`src/rtl/program_loader_if.sv`:
```
// Byte-stream valid/ready channel feeding the program loader.
// master = byte source (e.g. UART receiver), slave = loader.
interface program_loader_if;
   logic       in_valid;
   logic [7:0] in_data;
   logic       in_ready;

   modport master (output in_valid, output in_data, input in_ready);
   modport slave  (input in_valid, input in_data, output in_ready);
endinterface

```
`src/rtl/program_loader.sv`:
```
// Boot-time loader: packs a length-prefixed little-endian byte stream into halfwords
// and writes them to instruction memory, holding the core in reset until loaded.
// Optional feature: define CHECKSUM_EN to require a trailing XOR checksum byte.
module program_loader #(
   parameter int unsigned PROG_ADDR_WIDTH = 7,
   parameter int unsigned HALF_WIDTH      = 16
) (
   input  logic                       clk,
   input  logic                       reset,
   input  logic                       start,
   program_loader_if.slave            stream,
   output logic                       mem_write_en,
   output logic [HALF_WIDTH-1:0]      mem_write_data,
   output logic [PROG_ADDR_WIDTH-1:0] mem_address,
   output logic                       core_hold,
   output logic                       busy,
   output logic                       done,
   output logic                       error
);

   localparam int unsigned MAX_HALVES = 2 ** (PROG_ADDR_WIDTH - 1);
   localparam int unsigned LEN_W      = 16;

   typedef enum logic [2:0] {
      S_IDLE,
      S_LEN_LO,
      S_LEN_HI,
      S_DATA_LO,
      S_DATA_HI,
`ifdef CHECKSUM_EN
      S_CSUM,
`endif
      S_DONE,
      S_ERROR
   } state_t;

   state_t           state;
   logic [7:0]       len_lo;
   logic [7:0]       data_lo;
   logic [LEN_W-1:0] len;
   logic [LEN_W-1:0] hw_cnt;
   logic             accept;
   logic [LEN_W-1:0] len_full;
`ifdef CHECKSUM_EN
   logic [7:0]       csum;
`endif

   assign accept   = stream.in_valid && stream.in_ready;
   assign len_full = {stream.in_data, len_lo};

   // Single-process FSM; every transition sets the registered status outputs for the
   // state being entered so they line up with the state register.
   always_ff @(posedge clk or posedge reset) begin
      if (reset) begin
         state           <= S_IDLE;
         stream.in_ready <= 1'b0;
         mem_write_en    <= 1'b0;
         mem_write_data  <= '0;
         mem_address     <= '0;
         core_hold       <= 1'b1;
         busy            <= 1'b0;
         done            <= 1'b0;
         error           <= 1'b0;
         len_lo          <= '0;
         data_lo         <= '0;
         len             <= '0;
         hw_cnt          <= '0;
`ifdef CHECKSUM_EN
         csum            <= '0;
`endif
      end else begin
         mem_write_en <= 1'b0;
         if (mem_write_en) begin
            mem_address <= mem_address + PROG_ADDR_WIDTH'(2);
         end

         case (state)
            S_IDLE, S_DONE, S_ERROR: begin
               if (start) begin
                  state           <= S_LEN_LO;
                  stream.in_ready <= 1'b1;
                  busy            <= 1'b1;
                  core_hold       <= 1'b1;
                  done            <= 1'b0;
                  error           <= 1'b0;
                  mem_address     <= '0;
                  hw_cnt          <= '0;
`ifdef CHECKSUM_EN
                  csum            <= '0;
`endif
               end
            end

            S_LEN_LO: begin
               if (accept) begin
                  len_lo <= stream.in_data;
                  state  <= S_LEN_HI;
               end
            end

            S_LEN_HI: begin
               if (accept) begin
                  len <= len_full;
                  if (len_full == '0) begin
`ifdef CHECKSUM_EN
                     state           <= S_CSUM;
`else
                     state           <= S_DONE;
                     stream.in_ready <= 1'b0;
                     busy            <= 1'b0;
                     done            <= 1'b1;
                     core_hold       <= 1'b0;
`endif
                  end else if (32'(len_full) > MAX_HALVES) begin
                     // Image would not fit: refuse before any write happens.
                     state           <= S_ERROR;
                     stream.in_ready <= 1'b0;
                     busy            <= 1'b0;
                     error           <= 1'b1;
                  end else begin
                     state <= S_DATA_LO;
                  end
               end
            end

            S_DATA_LO: begin
               if (accept) begin
                  data_lo <= stream.in_data;
                  state   <= S_DATA_HI;
`ifdef CHECKSUM_EN
                  csum    <= csum ^ stream.in_data;
`endif
               end
            end

            S_DATA_HI: begin
               if (accept) begin
                  mem_write_en   <= 1'b1;
                  mem_write_data <= HALF_WIDTH'({stream.in_data, data_lo});
                  hw_cnt         <= hw_cnt + LEN_W'(1);
`ifdef CHECKSUM_EN
                  csum           <= csum ^ stream.in_data;
`endif
                  if (hw_cnt + LEN_W'(1) == len) begin
`ifdef CHECKSUM_EN
                     state           <= S_CSUM;
`else
                     state           <= S_DONE;
                     stream.in_ready <= 1'b0;
                     busy            <= 1'b0;
                     done            <= 1'b1;
                     core_hold       <= 1'b0;
`endif
                  end else begin
                     state <= S_DATA_LO;
                  end
               end
            end

`ifdef CHECKSUM_EN
            S_CSUM: begin
               if (accept) begin
                  stream.in_ready <= 1'b0;
                  busy            <= 1'b0;
                  if (stream.in_data == csum) begin
                     state     <= S_DONE;
                     done      <= 1'b1;
                     core_hold <= 1'b0;
                  end else begin
                     state <= S_ERROR;
                     error <= 1'b1;
                  end
               end
            end
`endif

            default: begin
               state           <= S_IDLE;
               stream.in_ready <= 1'b0;
               busy            <= 1'b0;
               core_hold       <= 1'b1;
            end
         endcase
      end
   end

endmodule

```
`src/flat_wrapper.sv`:
```
// flat-port wrapper written by rule: the top's interface ports become plain ports
module program_loader_flat 
#(
   parameter int unsigned PROG_ADDR_WIDTH = 7,
   parameter int unsigned HALF_WIDTH      = 16
)
  (clk, reset, start, mem_write_en, mem_write_data, mem_address, core_hold, busy, done, error, stream_in_valid, stream_in_data, stream_in_ready);
  program_loader_if stream_i ();
  input  logic clk;
  input  logic reset;
  input  logic start;
  output logic mem_write_en;
  output logic [HALF_WIDTH-1:0] mem_write_data;
  output logic [PROG_ADDR_WIDTH-1:0] mem_address;
  output logic core_hold;
  output logic busy;
  output logic done;
  output logic error;
  input wire logic [$bits(stream_i.in_valid)-1:0] stream_in_valid;
  input wire logic [$bits(stream_i.in_data)-1:0] stream_in_data;
  output wire logic [$bits(stream_i.in_ready)-1:0] stream_in_ready;
  assign stream_i.in_valid = stream_in_valid;
  assign stream_i.in_data = stream_in_data;
  assign stream_in_ready = stream_i.in_ready;
  program_loader #(.PROG_ADDR_WIDTH(PROG_ADDR_WIDTH), .HALF_WIDTH(HALF_WIDTH)) u_core (.clk(clk), .reset(reset), .start(start), .stream(stream_i), .mem_write_en(mem_write_en), .mem_write_data(mem_write_data), .mem_address(mem_address), .core_hold(core_hold), .busy(busy), .done(done), .error(error));
endmodule
```
`config.mk`:
```
export PLATFORM = asap7
export DESIGN_NAME = program_loader_flat
export DESIGN_NICKNAME = d
export VERILOG_FILES = /design/src/rtl/program_loader_if.sv /design/src/rtl/program_loader.sv /design/src/flat_wrapper.sv
export SDC_FILE = /design/constraint.sdc
export NUM_CORES = 1
export LEC_CHECK = 0
export BUFFER_PORTS_ARGS = -buffer_cell BUFx2_ASAP7_75t_R
export CELL_PAD_IN_SITES_DETAIL_PLACEMENT = 1
export CELL_PAD_IN_SITES_GLOBAL_PLACEMENT = 1
export CORE_ASPECT_RATIO = 0.9
export CORE_MARGIN = 2
export CORE_UTILIZATION = 45
export CORNER = BC
export DETAILED_ROUTE_END_ITERATION = 6
export PLACE_DENSITY_LB_ADDON = 0.1
export SYNTH_ARGS = -nofsm -noshare
export SYNTH_HDL_FRONTEND = slang
export SYNTH_SLANG_ARGS = --single-unit
```
`constraint.sdc`:
```
# times in ps, capacitances in fF
create_clock -name clk -period 345 [get_ports clk]
set_input_delay 17.25 -clock clk [delete_from_list [all_inputs] [get_ports clk]]
set_output_delay 17.25 -clock clk [all_outputs]
set_load 2 [all_outputs]
```
==> impl_metrics.yaml, run 1 <==
logic_synthesis:
  synth_area_um2: 62.5
  yosysMostFrequentCell: "DFFASRHQNx1"
  synth_top_area_cell: "DFFASRHQNx1"
  synth_compound_area_share_pct: 19.6
  synth_warnings: 1
  yosysTopAreaCellShare_pct: 47.3
  synth_area_per_cell_um2: 0.147
  synth-adder-area-share_pct: 0
  netlist_top_cells_area: "DFFASRHQNx1 47%, OA21x2 8.2%, NAND2x1 6.3%"
  synth_comb_area_leader: "compound AO/OA/AOI/OAI gates"
  synthTopCellsByCount: "78 x DFFASRHQNx1, 50 x OA21x2, 45 x NAND2x1"
  synth_cell_type_count: 34
  synth-seq-area-share_pct: 47.3
  ys_ff_latch: 78
  syn_inst: 424
  synthSimpleGateAreaFrac_pct: 19.3
  synth-main-ff-cell: "DFFASRHQNx1"
  synth_xor_area_share_pct: 7.49
  async_reset_ff_share_pct: 100
setup_path:
  reg2reg_slack_ps: 42
  critPathArrivalTime_ps: 339
  reg2regPathDepth: 8
  r2r_end: "u_core.state[2]"
  crit_type: "flip-flop to flip-flop"
  r2r_start: "u_core.hw_cnt[2]"
  endpoint_kind: "flip-flop"
  cp_max_fo: 11
  critPathRequiredTime_ps: 381
  start_kind: "flip-flop"
routing:
  routedWlPerCell_um: 2.12
  num_vias: 4286
  ant_nets: 0
  route.layer.m2.wl_um: 533
  dr_wl_m3_um: 673
  routed_via_density: 6.74
  drtIter0Drc: 91
  wl_m4_um: 109
  first_pass_iters: 4
  wl_um: 1350
  drc: 0
global_route:
  use_m4_pct: 2.43
  grt_util_m2_pct: 15.7
  grt_pass1_wl_um: 2140
  overflow: 0
  grtUsageTotal_pct: 6.77
  first_global_vias: 4093
  use_m3_pct: 13.3
  grt-busiest-layer: "M2"
  grt_max_degree: 44
clocking:
  path_clk_slew_ps: 20
  clockBufferDepth: 2
  cts_sinks: 78
  clk_latency_ps: 49
  cts_buffers: 9
  cts_tree: "built"
  cts_max_level: 3
  root_buffer: "BUFx4"
  post_cts_resized: 0
sta:
  holdWs_ps: 5.31
  maxSlewViolCount: 0
  clock-skew-final_ps: 3.76
  period_share_pct: 87.9
  fin_crit_ps: 303
  tightest_slew_ps: 141
  setup_viol: 0
  max_freq_mhz: 3300
  fin_setup_tns_ps: 0
  hold_viol: 0
  slew_headroom_pct: 56.0
  setup_ws_ps: 41.8
  rsz0062_at_grt: "no"
floorplan:
  ioPinCount: 41
  fp.dieH_um: 15.2
  rows: 40
  die-area_um2: 249
  start_util_pct: 46.8
  die_w_um: 16.4
  core_area_um2: 134
hold_path:
  hold_start: "stream_in_valid"
  hold_path_depth: 4
  hold-path-endpoint: "u_core.state[0]"
  holdCritPathClass: "input port to flip-flop"
placed_design:
  port_buffers: 39
  place.gp.congestion: 0.537
  dp_hpwl_um: 930
  place_ws_ps: 47.4
layout:
  nets: 563
  syn_to_final_growth_pct: 16.7
  final_util_pct: 54.6
  fill_cells: 945
  antenna_cells: 0
  drive_gt1_share_pct: 35.4
status:
  outcome: "complete, no violations"
flow_run:
  drv_cap: 0
power_and_ir_drop:
  fin_total_pwr_mw: 0.513
  p_leak_nw: 43.4
  ir_drop_uv: 3160
  power_density_mw_per_mm2: 7040
what timing repair did:
action / in CTS / in global routing
hold endpoints to repair: 41 / 1
endpoints found under the setup margin: 0 / 0
setup buffers: 0 / 0
hold buffers: 19 / 1
worst max-delay path, cell delays in order, from the launching register on:
cell         delay [ps]
DFFASRHQNx1          59
OR4x2                51
OR3x1                37
OR3x1                32
XNOR2x2              23
OA211x2              20
AND5x2               30
AO21x1               15
AO32x1               17
where the power goes:
part / internal (mW) / switching (mW) / total (mW)
sequential: 0.244 / 0 / 0.244
combinational: 0.00719 / 0.0220 / 0.0292
clock: 0.106 / 0.134 / 0.240
worst max-delay path by stage:
stage	to	slack [ps]	from
global placement	u_core.state[2]	53	u_core.hw_cnt[1]
floorplan	u_core.state[2]	65	u_core.hw_cnt[2]
finish	u_core.state[2]	42	u_core.hw_cnt[2]
global route	u_core.state[2]	35	u_core.hw_cnt[2]
detailed placement	u_core.state[2]	47	u_core.hw_cnt[2]
CTS	u_core.state[2]	43	u_core.hw_cnt[2]
per-stage QoR:
stage | area, µm² | std cells
2_1_floorplan | 65.9 | 501
3_3_place_gp | 69.6 | 600
3_5_place_dp | 69.6 | 600
4_1_cts | 72.8 | 635
5_1_grt | 72.9 | 636
6_report | 72.9 | 636
per-layer routing:
| metal | part of all wire (%) | up-vias |
|---|---|---|
| M4 | 8.1 | 35 |
| M1 | - | 1577 |
| M2 | 40 | 2487 |
| M6 | 0 | 0 |
| M7 | 0 | - |
| M5 | 2.4 | 0 |
| M3 | 50 | 187 |
logic make-up (layout without fill, tap and decap cells):
| logic type | count (synthesis) | count (layout) |
|---|---|---|
| xor+xnor | 29 | 29 |
| compound gates | 115 | 115 |
| buf+inv | 69 | 124 |
| other cells | 2 | 79 |
| flops | 78 | 78 |
| simple gates | 131 | 131 |
cells in the final DEF (no fill, tap or decap), types with 2 or more instances in the layout:
cell and count:
DFFASRHQNx1 78, TIEHIx1 78, BUFx2 59, OA21x2 50, NAND2x1 45, INVx1 43, AO21x1 24, XNOR2x2 23
OR3x1 22, AND2x2 18, OAI21x1 16, AND3x1 12, AOI21x1 11, NOR2x1 9, BUFx4 9, OR2x2 8
OA211x2 5, OR4x1 5, XOR2x2 4, AND4x1 4, AO32x1 4, INVx5 4, BUFx3 4, OR4x2 3
OR3x4 2, OAI22x1 2
registers in the layout, summed over array words and instances (netlist names):
name / cells
u_core.stream.in_ready: 1
u_core.core_hold: 1
u_core.mem_write_en: 1
u_core.mem_write_data: 16
u_core.len: 16
u_core.done: 1
u_core.state: 3
u_core.len_lo: 8
u_core.mem_address: 6
u_core.error: 1
u_core.hw_cnt: 16
u_core.data_lo: 8
area by class of cell:
| type | count | area (µm²) | share of cell area [%] |
|---|---|---|---|
| sequential | 78 | 29.6 | 40.6 |
| multi-input combinational | 275 | 29.0 | 39.8 |
| timing repair buffer | 64 | 4.80 | 6.58 |
| tie | 79 | 3.46 | 4.74 |
| tap | 80 | 2.33 | 3.20 |
| inverter | 44 | 1.94 | 2.66 |
| clock buffer | 11 | 1.33 | 1.82 |
| clock inverter | 5 | 0.496 | 0.680 |
Note: power is estimated with default switching activity, not from simulation.
==> inputs of run 2 (changes only) <==
--- a/config.mk
+++ b/config.mk
@@ -13,7 +13,7 @@
 export CORE_UTILIZATION = 45
 export CORNER = BC
 export DETAILED_ROUTE_END_ITERATION = 6
-export PLACE_DENSITY_LB_ADDON = 0.1
+export PLACE_DENSITY_LB_ADDON = 0.3
 export SYNTH_ARGS = -nofsm -noshare
 export SYNTH_HDL_FRONTEND = slang
 export SYNTH_SLANG_ARGS = --single-unit
==> impl_metrics.yaml, run 2 (synthesized netlist as in run 1, its figures left out) <==
status:
  outcome: "complete, no violations"
setup_path:
  cp_max_fo: 11
  crit_type: "flip-flop to flip-flop"
  critPathArrivalTime_ps: 332
  start_kind: "flip-flop"
  endpoint_kind: "flip-flop"
  critPathRequiredTime_ps: 380
clocking:
  post_cts_resized: 0
  cts_setup_buffers: 0
  cts_max_level: 3
  cts_tree: "built"
  holdBufCountCts: 16
  path_clk_slew_ps: 19
  cts_sinks: 78
  clk_latency_ps: 48
  clockBufferDepth: 2
  root_buffer: "BUFx4"
  cts_buffers: 9
layout:
  fin_cells: 634
  regArea_um2: 29.6
  final_util_pct: 54.5
  fin_area_um2: 72.8
  antenna_cells: 0
  drive_gt1_share_pct: 35.2
  fill_cells: 901
  multi_input_area_um2: 29.0
  syn_to_final_growth_pct: 16.5
  mostFrequentLayoutCells: "78 x DFFASRHQNx1, 78 x TIEHIx1, 57 x BUFx2"
  nets: 561
  top_regs: "u_core.hw_cnt (16), u_core.len (16), u_core.mem_write_data (16)"
sta:
  setup_viol: 0
  period_share_pct: 86.2
  maxSlewViolCount: 0
  fin_crit_ps: 297
  max_freq_mhz: 3360
  rsz0062_at_grt: "no"
  hold_viol: 0
  tightest_slew_ps: 185
  fin_setup_tns_ps: 0
  slew_headroom_pct: 42.3
  clock-skew-final_ps: 2.89
  setup_ws_ps: 47.8
floorplan:
  ioPinCount: 41
  fp.dieH_um: 15.2
  die-area_um2: 249
  die_w_um: 16.4
  rows: 40
  core_area_um2: 134
  start_util_pct: 46.8
global_route:
  first_global_vias: 4104
  overflow: 0
  grt_max_degree: 55
  grt_pass1_wl_um: 2110
  grtUsageTotal_pct: 6.61
routing:
  routed_via_density: 6.75
  routedWlPerCell_um: 2.09
  num_vias: 4281
  drc: 0
  ant_nets: 0
  drtIter0Drc: 112
  first_pass_iters: 4
  wl_um: 1320
placed_design:
  dp_cells: 601
  place_ws_ps: 50.4
  place.gp.congestion: 0.569
  port_buffers: 39
  dp_hpwl_um: 927
  place_area_um2: 69.7
power_and_ir_drop:
  ir_drop_uv: 2700
  p_leak_nw: 43.5
  power_density_mw_per_mm2: 7160
flow_run:
  drv_cap: 0
hold_path:
  holdCritPathClass: "input port to flip-flop"
==> run 2: cell types whose count changed in the layout (fill, tap and decap cells not counted) <==
cell / before / now
BUFx12: 1 / 2
INVx5: 4 / 2
BUFx2: 59 / 57
BUFx6f: 1 / 0
BUFx3: 4 / 6
==> run 2: power breakdown <==
| part | internal, mW | switching, mW | leakage, nW | total, mW |
|---|---|---|---|---|
| registers | 0.244 | 0 | 9.14 | 0.244 |
| clock network | 0.124 | 0.125 | 1.57 | 0.249 |
| logic | 0.00636 | 0.0218 | 32.7 | 0.0282 |
| total | 0.375 | 0.147 | 43.5 | 0.522 |
==> run 2: per-layer routing <==
| metal | wire length [µm] | part of all wire (%) | global-route usage, % |
|---|---|---|---|
| M7 | 0 | 0 | 0 |
| M5 | 35 | 2.6 | 1.82 |
| M2 | 509 | 39 | 15.1 |
| M6 | 0 | 0 | 0 |
| M4 | 157 | 12 | 3.10 |
| M3 | 620 | 47 | 12.4 |
==> run 2: worst max-delay path, cell delays in order (launching register included) <==
cell and delay [ps]:
DFFASRHQNx1 58, OR4x2 51, OR4x2 44, OR3x1 29, AO21x1 21, XNOR2x1 11
AND5x2 35, AO21x1 14, AO32x1 17
==> run 2: worst paths after layout <==
| kind | start | cells past startpoint | end | slack (ps) |
|---|---|---|---|---|
| setup reg to reg | u_core.hw_cnt[2] | 8 | u_core.state[2] | 48 |
| min in group asynchronous | reset | 2 | u_core.mem_write_data[6] | 8 |
| hold reg to reg | u_core.len[4] | 1 | u_core.len[4] | 42 |
| hold / removal | stream_in_data[1] | 3 | u_core.data_lo[1] | 3 |
| max in group asynchronous | reset | 3 | u_core.len[9] | 239 |
| setup / recovery | u_core.hw_cnt[2] | 8 | u_core.state[2] | 48 |
==> run 2: through the flow <==
| step | hold slack [ps] | total power, mW |
|---|---|---|
| after floorplan | 22.1 | 0.269 |
| after global placement | 39.6 | 0.275 |
| after detailed placement | 39.2 | 0.275 |
| after CTS | 0.239 | 0.524 |
| after global routing | 0.466 | 0.536 |
| final | 3.44 | 0.522 |
==> run 2: final cells by class <==
class	count	area share (%)
tap	80	3.20
multi-input combinational	275	39.8
clock buffer	13	2.24
clock inverter	3	0.400
inverter	44	2.66
tie	79	4.74
timing repair buffer	62	6.33
sequential	78	40.6
==> inputs of run 3 (changes only) <==
--- a/config.mk
+++ b/config.mk
@@ -10,7 +10,7 @@
 export CELL_PAD_IN_SITES_GLOBAL_PLACEMENT = 1
 export CORE_ASPECT_RATIO = 0.9
 export CORE_MARGIN = 2
-export CORE_UTILIZATION = 45
+export CORE_UTILIZATION = 44
 export CORNER = BC
 export DETAILED_ROUTE_END_ITERATION = 6
 export PLACE_DENSITY_LB_ADDON = 0.3
==> constraint.sdc (replaced) <==
# times in ps, capacitances in fF
create_clock -name clk -period 270 [get_ports clk]
set_input_delay 13.5 -clock clk [delete_from_list [all_inputs] [get_ports clk]]
set_output_delay 13.5 -clock clk [all_outputs]
set_load 2 [all_outputs]
==> impl_metrics.yaml, run 3 (synthesized netlist as in run 1, its figures left out) <==
floorplan:
  rows: 41
  die-area_um2: 253
  ioPinCount: 41
  core_area_um2: 138
  fp.dieH_um: 15.3
  start_util_pct: 45.3
  die_w_um: 16.6
routing:
  dr_wl_m3_um: 680
  routed_via_density: 6.55
  drc: 0
  drtIter0Drc: 76
  wl_m4_um: 122
  first_pass_iters: 3
  wl_um: 1380
  ant_nets: 0
  route.layer.m2.wl_um: 536
  num_vias: 4370
  routedWlPerCell_um: 2.06
layout:
  nets: 592
  mostFrequentLayoutCells: "78 x DFFASRHQNx1, 78 x TIEHIx1, 60 x BUFx2"
  antenna_cells: 0
  syn_to_final_growth_pct: 20.7
  drive_gt1_share_pct: 38.6
  top_regs: "u_core.hw_cnt (16), u_core.len (16), u_core.mem_write_data (16)"
sta:
  setup_viol: 1
  tightest_slew_ps: 131
  slew_headroom_pct: 59.2
  maxSlewViolCount: 0
  fin_crit_ps: 271
  max_freq_mhz: 3690
  setup_ws_ps: -0.988
  hold_viol: 0
  period_share_pct: 100
  holdWs_ps: 2.56
  rsz0062_at_grt: "yes"
  clock-skew-final_ps: 3.88
power_and_ir_drop:
  power_density_mw_per_mm2: 8480
  ir_drop_uv: 3130
  p_leak_nw: 47.3
global_route:
  grt_max_degree: 39
  grtUsageTotal_pct: 6.71
  overflow: 0
  grt_pass1_wl_um: 2190
  first_global_vias: 4262
  grt_util_m2_pct: 15.3
  use_m3_pct: 13.6
  use_m4_pct: 2.36
  grt-busiest-layer: "M2"
placed_design:
  place_ws_ps: 0.976
  port_buffers: 39
  dp_hpwl_um: 981
  place.gp.congestion: 0.533
setup_path:
  critPathArrivalTime_ps: 306
  r2r_end: "u_core.state[2]"
  critPathRequiredTime_ps: 305
  reg2reg_slack_ps: -1
  reg2regPathDepth: 8
  crit_type: "flip-flop to flip-flop"
  cp_max_fo: 7
  r2r_start: "u_core.hw_cnt[3]"
  start_kind: "flip-flop"
  endpoint_kind: "flip-flop"
clocking:
  cts_sinks: 78
  clockBufferDepth: 2
  cts_buffers: 9
  path_clk_slew_ps: 19
  cts_max_level: 3
  cts_tree: "built"
  root_buffer: "BUFx4"
  clk_latency_ps: 49
flow_run:
  drv_cap: 0
status:
  violations: "setup timing"
  outcome: "finished, violations left"
hold_path:
  holdCritPathClass: "input port to async pin"
[run 3: per-stage QoR]
step / std cells / util, % / setup TNS (ps) / total power, mW / area [µm²]
global placement: 625 / 52.0 / 0 / 0.352 / 71.8
floorplan: 501 / - / -19.2 / 0.343 / 65.9
finish: 667 / 54.6 / -0.988 / 0.640 / 75.5
detailed placement: 625 / 52.0 / 0 / 0.352 / 71.8
CTS: 664 / 54.5 / 0 / 0.643 / 75.2
global route: 667 / 54.6 / -6.82 / 0.660 / 75.5
[run 3: layout make-up]
class | instances | area, µm²
Sequential cell | 78 | 29.6
Timing Repair Buffer | 93 | 7.39
Fill cell | 965 | 62.6
Multi-Input combinational cell | 275 | 29.0
Clock buffer | 11 | 1.22
Tie cell | 79 | 3.46
Clock inverter | 5 | 0.481
Tap cell | 82 | 2.39
Inverter | 44 | 1.94
[run 3: critical path: stages, from the launching register on]
cell and delay (ps):
DFFASRHQNx1 45, OR4x2 42, OR3x1 31, OR3x1 26, XNOR2x2 22, OA211x2 20
AND5x2 35, AO21x1 15, AO32x1 18
[run 3: how the worst max path moves through the flow]
stage	start	end	slack, ps	cells after the start
finish	u_core.hw_cnt[3]	u_core.state[2]	-1	8
global route	u_core.hw_cnt[3]	u_core.state[2]	-5	8
CTS	u_core.hw_cnt[0]	u_core.state[2]	0.005	8
detailed placement	u_core.hw_cnt[3]	u_core.state[2]	1	8
global placement	u_core.hw_cnt[3]	u_core.state[2]	4	8
floorplan	u_core.hw_cnt[2]	u_core.state[2]	-8	9
[run 3: timing repair]
action / 4_1_cts / 5_1_grt
setup buffers: 3 / 3
endpoints found under the setup margin: 2 / 2
gates cloned: 0 / 0
hold buffers: 20 / 0
pin swaps: 3 / 4
resized for setup: 0 / 0
hold endpoints to repair: 69 / 0
[run 3: layer usage]
metal / vias up / part of all wire [%]
M1: 1634 / -
M6: 0 / 0
M2: 2491 / 39
M7: - / 0
M3: 210 / 49
M5: 0 / 2.6
M4: 35 / 8.9
[run 3: report_power, final]
| part | leakage (nW) | total (mW) | switching (mW) | internal, mW |
|---|---|---|---|---|
| Clock | 1.33 | 0.291 | 0.168 | 0.123 |
| Combinational | 36.8 | 0.0376 | 0.0284 | 0.00923 |
| Sequential | 9.14 | 0.312 | 0 | 0.312 |
| Total | 47.3 | 0.640 | 0.196 | 0.444 |
